**config.mk**
```make
export PLATFORM = ihp-sg13g2
export DESIGN_NAME = instr_fetch_ctrl
export DESIGN_NICKNAME = d
export VERILOG_FILES = /design/src/rtl/instr_fetch_ctrl.sv
export SDC_FILE = /design/constraint.sdc
export NUM_CORES = 1
export LEC_CHECK = 0
export ABC_CLOCK_PERIOD_IN_PS = 1070
export BUFFER_PORTS_ARGS = -buffer_cell sg13g2_buf_2
export CAP_MARGIN = 20
export CORE_MARGIN = 20
export CORE_UTILIZATION = 45
export CTS_CLUSTER_SIZE = 4
export DETAILED_ROUTE_END_ITERATION = 10
export HOLD_SLACK_MARGIN = 0.12
export PLACE_DENSITY = 0.72
export SLEW_MARGIN = 20
export SYNTH_ARGS = -nofsm -noshare
export SYNTH_HDL_FRONTEND = slang
export SYNTH_SLANG_ARGS = --single-unit
```
**constraint.sdc**
```tcl
create_clock -name clk -period 1.07 [get_ports clk]
set_clock_uncertainty 0.1 [all_clocks]
set_input_delay 0 -clock clk [delete_from_list [all_inputs] [get_ports clk]]
set_output_delay 0 -clock clk [all_outputs]
set_load 0.1 [all_outputs]
```
**src/rtl/instr_fetch_ctrl.sv**
```systemverilog
// Instruction fetch controller: owns the PC, reads the program ROM and buffers fetched words
// in a small prefetch queue for decode. HALT detection is compiled in with IFETCH_HALT_DETECT_EN.
module instr_fetch_ctrl #(
    parameter int          ADDR_W      = 8,
    parameter int          INSTR_W     = 16,
    parameter int          QDEPTH      = 2,
    parameter logic [7:0]  RESET_PC    = 8'h00,
    parameter logic [3:0]  HALT_OPCODE = 4'hF
) (
    input  logic                         clk,
    input  logic                         rst_n,
    input  logic                         enable,
    output logic [ADDR_W-1:0]            imem_addr,
    input  logic [INSTR_W-1:0]           imem_instr,
    input  logic                         redirect_valid,
    input  logic [ADDR_W-1:0]            redirect_pc,
    output logic                         instr_valid,
    output logic [INSTR_W-1:0]           instr_data,
    output logic [ADDR_W-1:0]            instr_pc,
    input  logic                         instr_ready,
    output logic [$clog2(QDEPTH):0]      q_count,
    output logic                         halted,
    output logic [1:0]                   dbg_state
);

    localparam int PTR_W = $clog2(QDEPTH);
    localparam int CNT_W = PTR_W + 1;

    typedef enum logic [1:0] {
        IDLE   = 2'd0,
        FETCH  = 2'd1,
        HALTED = 2'd2
    } state_t;

    // Handshake: a word moves to decode on any rising edge where instr_valid and
    // instr_ready are both high; instr_data/instr_pc are held stable until then.

    state_t              state;
    state_t              state_n;
    logic [ADDR_W-1:0]   pc;
    logic [PTR_W-1:0]    rd_ptr;
    logic [PTR_W-1:0]    wr_ptr;
    logic [CNT_W-1:0]    count;
    logic [ADDR_W-1:0]   q_pc    [QDEPTH];
    logic [INSTR_W-1:0]  q_instr [QDEPTH];

    logic pop;
    logic enq;
    logic halt_hit;

    assign imem_addr   = pc;
    assign instr_valid = (count != '0);
    assign instr_data  = q_instr[rd_ptr];
    assign instr_pc    = q_pc[rd_ptr];
    assign q_count     = count;
    assign dbg_state   = state;

    assign pop = instr_valid & instr_ready;
    // A pop frees the slot being written this edge, so a full queue can still accept.
    assign enq = (state == FETCH) && !redirect_valid && ((count < CNT_W'(QDEPTH)) || pop);

`ifdef IFETCH_HALT_DETECT_EN
    assign halt_hit = enq && (imem_instr[INSTR_W-1 -: 4] == HALT_OPCODE);
    assign halted   = (state == HALTED);
`else
    assign halt_hit = 1'b0;
    assign halted   = 1'b0;
`endif

    always_comb begin
        state_n = state;
        unique case (state)
            IDLE: begin
                if (!redirect_valid && enable) state_n = FETCH;
            end
            FETCH: begin
                if (!enable)       state_n = IDLE;
                else if (halt_hit) state_n = HALTED;
            end
            HALTED: begin
                if (redirect_valid) state_n = FETCH;
            end
            default: state_n = IDLE;
        endcase
    end

    always_ff @(posedge clk or negedge rst_n) begin
        if (!rst_n) begin
            state <= IDLE;
        end else begin
            state <= state_n;
        end
    end

    always_ff @(posedge clk or negedge rst_n) begin
        if (!rst_n) begin
            pc <= ADDR_W'(RESET_PC);
        end else if (redirect_valid) begin
            pc <= redirect_pc;
        end else if (enq && !halt_hit) begin
            pc <= pc + ADDR_W'(1);
        end
    end

    // Redirect flushes everything, including a head popped on the same edge.
    always_ff @(posedge clk or negedge rst_n) begin
        if (!rst_n) begin
            rd_ptr <= '0;
            wr_ptr <= '0;
            count  <= '0;
        end else if (redirect_valid) begin
            rd_ptr <= '0;
            wr_ptr <= '0;
            count  <= '0;
        end else begin
            if (pop) rd_ptr <= rd_ptr + PTR_W'(1);
            if (enq) wr_ptr <= wr_ptr + PTR_W'(1);
            if (enq && !pop)      count <= count + CNT_W'(1);
            else if (pop && !enq) count <= count - CNT_W'(1);
        end
    end

    always_ff @(posedge clk or negedge rst_n) begin
        if (!rst_n) begin
            for (int i = 0; i < QDEPTH; i++) begin
                q_pc[i]    <= '0;
                q_instr[i] <= '0;
            end
        end else if (enq) begin
            q_pc[wr_ptr]    <= pc;
            q_instr[wr_ptr] <= imem_instr;
        end
    end

endmodule

```
== Word level (Yosys, flattened, before mapping) ==
Cells that the tools add are included.
Storage, ports and cells
  bits in registers: 62
  output and inout bits: 38
Operators by class
  $add $sub $neg: 5
  bitwise logic cells: 3
  equal/unequal tests: 5
  reductions and logical operators: 16
  muxes and demuxes: 25
  $lt $le $gt $ge: 4
Operator list (count)
  16-bit 2-to-1 mux: 4
  8-bit 2-to-1 mux: 6
  32-bit bitwise mux: 1
  16-bit bitwise mux: 1
  16-bit demux with 1-bit select: 1
  2-bit 2-to-1 mux: 6
  8-bit by 1-bit adder with 8-bit output, second input constant: 1
  8-bit demux with 1-bit select: 1
  1-bit logical AND: 6
  2-bit != test, second input constant: 3
  2-bit one-hot mux with 3 select lines: 1
  2-bit nonzero test: 3
  2-bit >= comparator, second input constant: 2
  1-bit 2-to-1 mux: 4
  1-bit inverter with 2-bit output: 2
  1-bit logical NOT: 3
  3-bit AND reduction: 1
  3-bit nonzero test: 1
  1-bit adder, second input constant: 2
  2-bit by 1-bit adder with 2-bit output, second input constant: 1
  2-bit by 1-bit == test with 1-bit output, second input constant: 1
  2-bit == test, second input constant: 1
  2-bit logical NOT: 1
  2-bit by 1-bit < comparator with 1-bit output, second input constant: 1
  4 further kinds: 4

== Depth between registers and ports, before layout ==
Gate-level depths: netlist (run 1).
  depth in word-level cells: 9
  depth in mapped cells: 6
  mapped depth without buffers: 4

== Worst setup path before layout (run 1) ==
Ideal clock, no wire load.
  path type: register to register
  from: register count[1] (netlist: q_count[1])
  to: register rd_ptr
  clock period less this slack: 1479 ps
  cell stages (with the launch flop): 5
  buffers on the path: 0
  path slack: -409 ps
  required time: 848 ps
  setup time: 122 ps
  data arrival time: 1256 ps
  path through: dfrbpq_1 -> or2_1 -> nand2_1 -> xor2_1 -> nor2_1
Between the ends
  longest elaborated chain between the ends: 3
RTL lines
  start, declared: RTL line 43  | logic [CNT_W-1:0] count;
  start signal, assigned: RTL line 118  | if (enq && !pop) count <= count + CNT_W'(1);
  start signal, assigned: RTL line 119  | else if (pop && !enq) count <= count - CNT_W'(1);
  2-bit nonzero test: RTL line 52  | assign instr_valid = (count != '0);
  net instr_valid: RTL line 17  | output logic instr_valid,
  1-bit bitwise AND: RTL line 58  | assign pop = instr_valid & instr_ready;
  2-bit nonzero test (no source line)
  end signal, assigned: RTL line 116  | if (pop) rd_ptr <= rd_ptr + PTR_W'(1);
  end, declared: RTL line 41  | logic [PTR_W-1:0] rd_ptr;
The timed path passes the listed nets, and every way through them passes these cells.
A chain may end at the register's enable or synchronous reset.

== Final worst setup path (run 1) ==
  from: register rd_ptr
  to: output port instr_data[10]
Between the ends
  longest elaborated chain between the ends: 4
RTL lines
  1-bit inverter with 2-bit output (not written as such): RTL line 53  | assign instr_data = q_instr[rd_ptr];
  16-bit 2-to-1 mux (not written as such) (3 in a row): RTL line 53
  end, declared: RTL line 18  | output logic [INSTR_W-1:0] instr_data,
Every way passes these cells. The select of a mux whose other input is x is not followed.

==> results of run 1 <==
==> logic make-up (layout without fill, tap and decap cells) <==
| logic type | count (synthesis) | count (layout) | share of synthesized area |
|---|---|---|---|
| buf+inv | 16 | 185 | 0.0298 |
| mux | 72 | 72 | 0.260 |
| flops | 61 | 61 | 0.591 |
| xor+xnor | 9 | 9 | 0.0258 |
| compound gates | 13 | 13 | 0.0247 |
| simple gates | 36 | 36 | 0.0678 |
| other cells | 1 | 2 | 0.00143 |
==> registers in the layout (all words and copies together) (netlist names) <==
register and cells:
q_instr 32, imem_addr 8, wr_ptr 1, q_pc 16, dbg_state 1, q_count 2
rd_ptr 1
==> cells in the mapped netlist <==
library cell,count
mux2_1,68
dfrbpq_1,61
buf_1,9
nand2_1,9
o21ai_1,9
xor2_1,9
nand3_1,5
and2_1,4
mux2_2,4
nand4_1,4
buf_2,3
nor2b_1,3
a21oi_1,2
buf_8,2
inv_1,2
nand2b_1,2
nor2_1,2
a221oi_1,1
a22oi_1,1
and3_1,1
and4_1,1
nand2_2,1
nand2b_2,1
nor3_2,1
or2_1,1
or4_1,1
tielo,1
==> what timing repair did <==
item                                    CTS  global route
endpoints found under the hold margin    96             2
endpoints found under the setup margin   24            48
setup buffers                             1             6
hold buffers                             43             2
pin swaps                                 0             1
resized for setup                        33             9
==> final cells by class <==
class                   instances  area, sq um  area share
multi-input cells             130         1950       0.240
tie cells                       2         14.5     0.00178
flip-flops and latches         61         3010       0.370
clock inverters                 3         16.3     0.00201
inverters                       2         10.9     0.00134
repair buffers                151         2660       0.326
clock buffers                  29          479      0.0589
==> metrics by stage <==
step	setup TNS, ps	util	hold slack (ps)	setup WS (ps)	area, sq um
4_1_cts	-575	0.743	122	-36.2	8000
3_3_place_gp	0	0.619	50.9	57.4	6670
3_5_place_dp	0	0.619	54.6	27.9	6670
5_1_grt	-1740	0.755	122	-83.0	8140
6_report	-53.0	0.755	135	-9.14	8140
2_1_floorplan	-7350	-	-13.5	-223	5110
==> how the worst min path moves through the flow <==
stage                               from      endpoint  slack (ps)
after CTS                 imem_instr[13]   q_instr[29]         120
after global placement            enable  dbg_state[0]          50
after detailed placement          enable  dbg_state[0]          50
after floorplan                   enable  dbg_state[0]         -10
after global routing       imem_instr[2]    q_instr[2]         120
final                     imem_instr[14]   q_instr[30]         130
==> metal layers <==
layer / wire length (um) / vias to the layer above
Metal5: 0 / -
Metal4: 108 / 0
Metal3: 4440 / 16
Metal1: - / 1113
Metal2: 5650 / 936
==> worst max-delay path, cell delays in order (launching register included) <==
cell and delay (ps):
dfrbpq_2 230, buf_8 110, mux2_2 210, buf_16 100
==> cell usage in the layout (no fill, tap or decap), types with 2 or more instances in the layout <==
cell,netlist,final
buf_8,2,26
nand3_1,5,5
a21oi_1,2,2
dlygate4sd3_1,0,45
buf_4,0,6
mux2_2,4,25
o21ai_1,9,9
xor2_1,9,9
nand4_1,4,4
nand2_1,9,9
dfrbpq_2,0,10
nor2b_1,3,3
and2_1,4,4
tielo,1,2
dfrbpq_1,61,51
mux2_1,68,47
nand2b_1,2,2
buf_16,0,23
buf_1,9,38
buf_2,3,42
inv_1,2,5
nor2_1,2,2
==> where the power goes <==
group	switching, uW	internal, uW
Combinational	1590	1660
Sequential	227	3910
Clock	665	1260
==> results.ini, run 1 <==
[die]
nWellTaps=0
ios=67
num_rows=27
dieArea_sq_mm=0.0213
die_h_um=146
start_util=0.469
fp.dieW_um=146
core-area_sq_mm=0.0108

[layout]
syn_to_final_growth_pct=60.8
final_nets=394
final_layout_size_suffix_gt1_frac=0.360
antenna_cells=0
layoutNonFillerInstCount=378
num-fill-cells=405

[global_route]
grt_max_degree=17
overflow=0
grt_pass1_wl_um=15700
metal4_usage=0.000862
grt-busiest-layer=Metal2
use_metal2=0.168
grt_pass1_vias=2296
track_usage=0.0673
grt_use_metal3=0.108
antenna_found_initial=0

[timing]
tightest_slew_ps=225
setup_violations=16
rsz0062_at_grt=true
setup_ws_ps=-9.14
drv_fanout=1
drv_slew=0
period_share=1.01
max_freq_ghz=0.927
final_hold_viol_count=0
maxSlewHeadroom=0.910
period_needed_ps=1080

[route]
drc=0
vias=2065
drtIter0Drc=114
first_pass_iters=4
ant_nets=0
vias_per_cell=5.46
wl_per_cell_um=27.0
totalWireLength_um=10200

[clock_tree]
cts_buffers=17
htree_levels=4
cts_root_buffer=buf_4
insertion_delay_ps=330
clk_pin_slew_ps=30
cts_tree=done
max-clock-path-buffers=2
clkSinkCount=61

[power_and_ir_drop]
p_leak_uw=0.266
peakVddDrop_mv=8.88
p_total_uw=9310
power_per_cell_area_mw_per_mm2=1140

[flow_run]
cap_violations=0

[place]
gp_congestion=0.531
placed_cells=294
hpwl_um=7040
place.port_buffers=64

[logic_synthesis]
syn_inst=208
avgSynthCellArea_sq_um=24.3
synth_top_area_frac=0.591
synth.distinct_cells=27
synth.cell_area_sq_mm=0.00506
synth_top_area_cell=dfrbpq_1
yosys_warnings=1
yosys_register_bits=61
synth_area_leaders=dfrbpq_1 59%, mux2_1 24%, xor2_1 2.6%
yosysSeqAreaShare=0.591

[worst_setup_path]
crit_path_end_kind=primary output
critPathLaunch=rd_ptr
critPathArrivalTime_ps=980
ff2ff_setup_slack_ps=60
r2r_end=q_pc[2]
critPathLaunchType=flop
worst-path-max-fanout=8
r2r_start=wr_ptr
crit_end=instr_data[10]
critPathKind=flop to primary output
reg2reg_depth=4
cp.required_ps=970

[min_path]
worst_hold_path.num_cells=3
min-delay-path-class=input pin to flop

[run_status]
status=finished with violations
violations=max-fanout violations, negative setup slack

Power figures use the tool's default switching activity.
==> inputs of run 2 (changes only) <==
- CORE_UTILIZATION: 45 -> 49
- PLACE_DENSITY: 0.72 -> 0.78
==> run 2 against run 1 <==
- the flow still finishes with violations (max-fanout violations, negative setup slack)
- hold slack got worse by 1.2 ps
- first-iteration DRC count rose by 37%
- critical path depth rose by 1
- sequential power barely moved
- combinational power rose by 2%
- worst setup slack got worse by 69 ps
- routed wire length rose by 9.4%
- die area fell by 6.0%
- utilization rose by 7.2 points
- critical endpoint is now instr_data[15]
- register-to-register slack got worse by 40 ps
- sequential share of layout area fell by 0.45 points
==> results.ini, run 2 (same netlist as run 1, synthesis figures left out) <==
[worst_setup_path]
critPathKind=flop to primary output  ; unchanged
cpPeakStageDelay_ps=230  ; about the same
critPathSlowestCell=dfrbpq_2  ; unchanged
cp.required_ps=970  ; about the same
r2r_end=imem_addr[7]  ; was q_pc[2]
reg2reg_depth=4  ; unchanged
path_cells=buf_8, buf_1, mux2_2, buf_16  ; was buf_8, mux2_2, buf_16
critPathLaunchType=flop  ; unchanged
crit_buf_inv=3  ; was 2
ff2ff_setup_slack_ps=20  ; was 60 ps
r2r_start=imem_addr[0]  ; was wr_ptr
crit_path_end_kind=primary output  ; unchanged
critPathArrivalTime_ps=1050  ; was 980 ps
cp_top_family=buffers and inverters  ; was flip-flops
worst-path-max-fanout=7  ; was 8

[min_path]
hold_end=q_instr[3]  ; was q_instr[30]
worst_hold_path.num_cells=3  ; unchanged
min-delay-path-class=input pin to flop  ; unchanged
worstHoldStart=imem_instr[3]  ; was imem_instr[14]

[layout]
design_area_sq_mm=0.00824  ; was 0.00814 sq mm
antenna_cells=0  ; unchanged
num-fill-cells=290  ; was 405
mostFrequentLayoutCells=51 x dfrbpq_1, 48 x buf_2, 46 x mux2_1, 46 x dlygate4sd3_1, 43 x buf_1  ; was 51 x dfrbpq_1, 47 x mux2_1, 45 x dlygate4sd3_1
final_nets=407  ; was 394
regMostFlops=q_instr  ; unchanged
final_common_cell=dfrbpq_1  ; unchanged
final_layout_size_suffix_gt1_frac=0.369  ; was 0.360
largest_register_ffs=32  ; unchanged
syn_to_final_growth_pct=62.8  ; was 60.8%

[power_and_ir_drop]
internal_power_uw=6850  ; was 6830 uW
p_total_uw=9400  ; was 9310 uW
pwr-share-comb=0.354  ; was 0.349
peakVddDrop_mv=7.53  ; was 8.88 mV
p_leak_uw=0.218  ; was 0.266 uW
power_switching_share=0.271  ; was 0.267
p_switching_uw=2550  ; was 2480 uW
p_clk_frac=0.205  ; was 0.207
power_per_cell_area_mw_per_mm2=1140  ; about the same
seqPwrFrac=0.441  ; was 0.444

[clock_tree]
clkSinkCount=61  ; unchanged
htree_levels=4  ; unchanged
clk_pin_slew_ps=30  ; about the same
cts_root_buffer=buf_4  ; unchanged
insertion_delay_ps=330  ; about the same
max-clock-path-buffers=2  ; unchanged
cts_tree=done  ; unchanged
cts_buffers=17  ; unchanged

[timing]
period_needed_ps=1150  ; was 1080 ps
setup_violations=23  ; was 16
final_hold_viol_count=0  ; unchanged
tightest_slew_ps=228  ; was 225 ps
rsz0062_at_grt=true  ; unchanged
whs_ps=133  ; was 135 ps
max_freq_ghz=0.871  ; was 0.927 GHz
drv_slew=0  ; unchanged
setup_ws_ps=-78.1  ; was -9.14 ps
maxSlewHeadroom=0.909  ; was 0.910
period_share=1.07  ; was 1.01
drv_fanout=1  ; unchanged

[flow_run]
cap_violations=0  ; unchanged

[die]
ios=67  ; unchanged
die_h_um=142  ; was 146 um
num_rows=26  ; was 27
core-area_sq_mm=0.00995  ; was 0.0108 sq mm
dieArea_sq_mm=0.0201  ; was 0.0213 sq mm
fp.dieW_um=142  ; was 146 um
start_util=0.508  ; was 0.469
nWellTaps=0  ; unchanged

[route]
totalWireLength_um=11100  ; was 10,200 um
drc=0  ; unchanged
ant_nets=0  ; unchanged
first_pass_iters=4  ; unchanged
drtIter0Drc=156  ; was 114
vias_per_cell=5.72  ; was 5.46
vias=2230  ; was 2,065
wl_per_cell_um=28.6  ; was 27.0 um

[place]
gp_congestion=0.513  ; was 0.531
dpl-instance-area_sq_mm=0.00672  ; was 0.00667 sq mm
hpwl_um=7350  ; was 7040 um
place.port_buffers=64  ; unchanged

[global_route]
overflow=0  ; unchanged
track_usage=0.0791  ; was 0.0673
grt_max_degree=17  ; unchanged
grt_pass1_vias=2399  ; was 2,296
grt_pass1_wl_um=17100  ; was 15,700 um
antenna_found_initial=0  ; unchanged

[run_status]
violations=max-fanout violations, negative setup slack  ; unchanged
status=finished with violations  ; unchanged

-- run 2: power groups by stage --
stage | registers, uW | clock network (uW) | logic, uW
after floorplan | 4220 | 0 | 1620
after global placement | 4150 | 0 | 3050
after detailed placement | 4170 | 0 | 3070
after CTS | 4140 | 1950 | 3280
after global routing | 4190 | 2060 | 3440
final | 4150 | 1930 | 3330
-- run 2: final cells by class --
type | instances | area, sq um | share of cell area
Clock buffer | 28 | 472 | 0.0573
Clock inverter | 3 | 16.3 | 0.00198
Inverter | 2 | 10.9 | 0.00132
Multi-Input combinational cell | 130 | 1950 | 0.237
Sequential cell | 61 | 3010 | 0.365
Tie cell | 2 | 14.5 | 0.00176
Timing Repair Buffer | 164 | 2760 | 0.335
-- run 2: how the worst max path moves through the flow --
stage / start / endpoint / slack (ps) / cells past startpoint
floorplan: q_count[1] / q_pc[15] / -220 / 5
global placement: wr_ptr / q_instr[4] / 60 / 4
detailed placement: wr_ptr / q_instr[3] / 40 / 4
CTS: rd_ptr / instr_pc[3] / -90 / 3
global route: rd_ptr / instr_data[15] / -140 / 4
finish: rd_ptr / instr_data[15] / -80 / 4
-- run 2: stage by stage --
stage	instances	utilization	worst slack [ps]	TNS [ps]
after global placement	298	0.676	57.3	0
after global routing	390	0.827	-138	-2330
after CTS	378	0.810	-92.5	-1720
after floorplan	209	-	-223	-7350
after detailed placement	298	0.676	44.1	0
final	390	0.827	-78.1	-929
-- run 2: timing repair --
action | 4_1_cts | 5_1_grt
hold endpoints to repair | 99 | 4
setup buffers | 6 | 10
endpoints found under the setup margin | 24 | 44
gates resized for setup | 29 | 19
hold buffers | 43 | 3
pin swaps | 0 | 2
-- run 2: metal layers --
layer	track usage	routed length [um]	part of all wire	vias to the layer above
Metal5	0	0	0	-
Metal4	0	191	0.017	0
Metal3	0.118	4650	0.42	38
Metal2	0.210	6300	0.57	1052
Metal1	-	-	-	1140
-- run 2: worst min-delay path: stages --
cell	delay [ps]
dlygate4sd3_1	350
buf_2	70
mux2_1	90
==> inputs of run 3 (changes only) <==
- ABC_CLOCK_PERIOD_IN_PS: 1070 -> 1500
- CORE_UTILIZATION: 49 -> 55
- PLACE_DENSITY: 0.78 -> 0.83
- clock period: 1.07 -> 1.5 ns (I/O delays scaled with it)
==> run 3 against run 2 <==
- the flow finishes with violations (max-fanout violations)
- design area down 17%
- combinational power down 53%
- routed wire length down 11%
- power down 39%
- critical endpoint is now imem_addr[4]
- first-iteration DRC count down 42%
- count of clock-buffer cells in the layout down 11
- global-route usage down 0.25 points
- hold slack better by 6.2 ps
- cell count down 10%
- via count down 9.1%
==> results.ini, run 3 (same netlist as run 1, synthesis figures left out) <==
[layout]
regMostFlops=q_instr  ; unchanged
syn_to_final_growth_pct=35.3  ; was 62.8%
antenna_cells=0  ; unchanged
final_common_cell=mux2_1  ; was dfrbpq_1
final_nets=378  ; was 407
largest_register_ffs=32  ; unchanged
final_layout_size_suffix_gt1_frac=0.266  ; was 0.369
mostFrequentLayoutCells=68 x mux2_1, 66 x buf_2, 59 x dfrbpq_1  ; was 51 x dfrbpq_1, 48 x buf_2, 46 x mux2_1, 46 x dlygate4sd3_1, 43 x buf_1
num-fill-cells=301  ; was 290

[worst_setup_path]
ff2ff_setup_slack_ps=70  ; was 20 ps
cp.required_ps=1610  ; was 970 ps
reg2reg_depth=5  ; was 4
r2r_end=imem_addr[4]  ; was imem_addr[7]
critPathSlowestCell=dlygate4sd3_1  ; was dfrbpq_2
cpPeakStageDelay_ps=390  ; was 230 ps
crit_buf_inv=1  ; was 3
cp_top_family=buffers and inverters  ; unchanged
critPathArrivalTime_ps=1540  ; was 1050 ps
worst-path-max-fanout=6  ; was 7
path_cells=and3_1, nand4_1, xor2_1, o21ai_1, dlygate4sd3_1  ; was buf_8, buf_1, mux2_2, buf_16
crit_path_end_kind=flop  ; was primary output
r2r_start=imem_addr[2]  ; was imem_addr[0]
critPathLaunchType=flop  ; unchanged
critPathLaunch=imem_addr[2]  ; was rd_ptr
critPathKind=flop to flop  ; was flop to primary output

[place]
hpwl_um=6910  ; was 7350 um
gp_congestion=0.540  ; was 0.513
place_ws_ps=167  ; was 44.1 ps
place.port_buffers=64  ; unchanged

[timing]
final_hold_viol_count=0  ; unchanged
drv_fanout=1  ; unchanged
setup_violations=0  ; was 23
setup_ws_ps=67.6  ; was -78.1 ps
period_needed_ps=1430
max_freq_ghz=0.698
drv_slew=0  ; unchanged
period_share=0.955
rsz0062_at_grt=false  ; was true
finalSetupTns_ps=0  ; was -929 ps
maxSlewHeadroom=0.901  ; was 0.909
tightest_slew_ps=247  ; was 228 ps

[route]
vias_per_cell=5.79  ; was 5.72
first_pass_iters=4  ; unchanged
ant_nets=0  ; unchanged
wl_per_cell_um=28.3  ; was 28.6 um
totalWireLength_um=9910  ; was 11,100 um
drtIter0Drc=91  ; was 156
drc=0  ; unchanged
vias=2028  ; was 2,230

[run_status]
violations=max-fanout violations  ; was max-fanout violations, negative setup slack
status=finished with violations  ; unchanged

[global_route]
antenna_found_initial=0  ; unchanged
grt_max_degree=17  ; unchanged
grt_pass1_wl_um=15000  ; was 17,100 um
grt_pass1_vias=2216  ; was 2,399
track_usage=0.0765  ; was 0.0791
overflow=0  ; unchanged

[die]
core-area_sq_mm=0.00867  ; was 0.00995 sq mm
num_rows=24  ; was 26
start_util=0.584  ; was 0.508
fp.dieW_um=136  ; was 142 um
nWellTaps=0  ; unchanged
dieArea_sq_mm=0.0185  ; was 0.0201 sq mm
ios=67  ; unchanged
die_h_um=136  ; was 142 um

[clock_tree]
cts_buffers=17  ; unchanged
cts_setup_buffers=0  ; was 6
cts_root_buffer=buf_4  ; unchanged
max-clock-path-buffers=2  ; unchanged
clkSinkCount=61  ; unchanged
htree_levels=4  ; unchanged
insertion_delay_ps=320  ; was 330 ps
cts_tree=done  ; unchanged
clk_pin_slew_ps=30  ; about the same

[power_and_ir_drop]
p_leak_uw=0.182  ; was 0.218 uW
p_total_uw=5780  ; was 9400 uW
power_per_cell_area_mw_per_mm2=845  ; was 1140 mW/mm^2
peakVddDrop_mv=6.60  ; was 7.53 mV

[min_path]
hold_end=q_instr[12]  ; was q_instr[3]
min-delay-path-class=input pin to flop  ; unchanged
worstHoldStart=imem_instr[12]  ; was imem_instr[3]
worst_hold_path.num_cells=3  ; unchanged

[flow_run]
cap_violations=0  ; unchanged

## run 3: changes by cell type in the layout (fill, tap and decap cells not counted), sizes merged
cell	before	now
dlygate4sd3	46	44
buf	146	108
## run 3: power by group
part | switching (uW) | total, uW | internal, uW
Clock | 434 | 1240 | 807
Sequential | 185 | 2970 | 2780
Combinational | 1020 | 1570 | 552
Total | 1640 | 5780 | 4140
## run 3: layout make-up
type                    instances  area (sq um)  area share
clock buffers                  17           392      0.0573
clock inverters                 3          16.3     0.00239
inverters                       2          10.9     0.00159
multi-input cells             130          1910       0.279
flip-flops and latches         61          2990       0.437
tie cells                       2          14.5     0.00212
repair buffers                135          1510       0.220
## run 3: worst max path at each step
stage	end	depth (start not counted)
after floorplan	rd_ptr	4
after global placement	q_instr[9]	5
after detailed placement	q_instr[11]	5
after CTS	imem_addr[7]	5
after global routing	imem_addr[7]	5
final	imem_addr[4]	5
## run 3: worst register-to-register path, stage delays in order (launching register included)
cell and delay, ps:
dfrbpq_1 250, and3_1 180, nand4_1 140, xor2_1 130, o21ai_1 120, dlygate4sd3_1 390
## run 3: per-layer routing
metal	wire, um	global-route usage	share of wire
Metal2	5360	0.198	0.54
Metal5	0	0	0
Metal3	4300	0.117	0.43
Metal4	258	0.000519	0.026
## run 3: through the flow
stage	area [sq um]	hold WS (ps)	util	std cells
finish	6840	140	0.790	350
global route	6840	122	0.790	350
CTS	6840	126	0.789	350
detailed placement	5710	54.4	0.659	286
global placement	5710	49.8	0.659	286
floorplan	5070	-13.5	-	209
## run 3: timing repair
action                                  CTS  global route
endpoints found under the hold margin    78             0
gates resized for setup                   0             2
endpoints found under the setup margin    0             3
hold buffers                             44             0
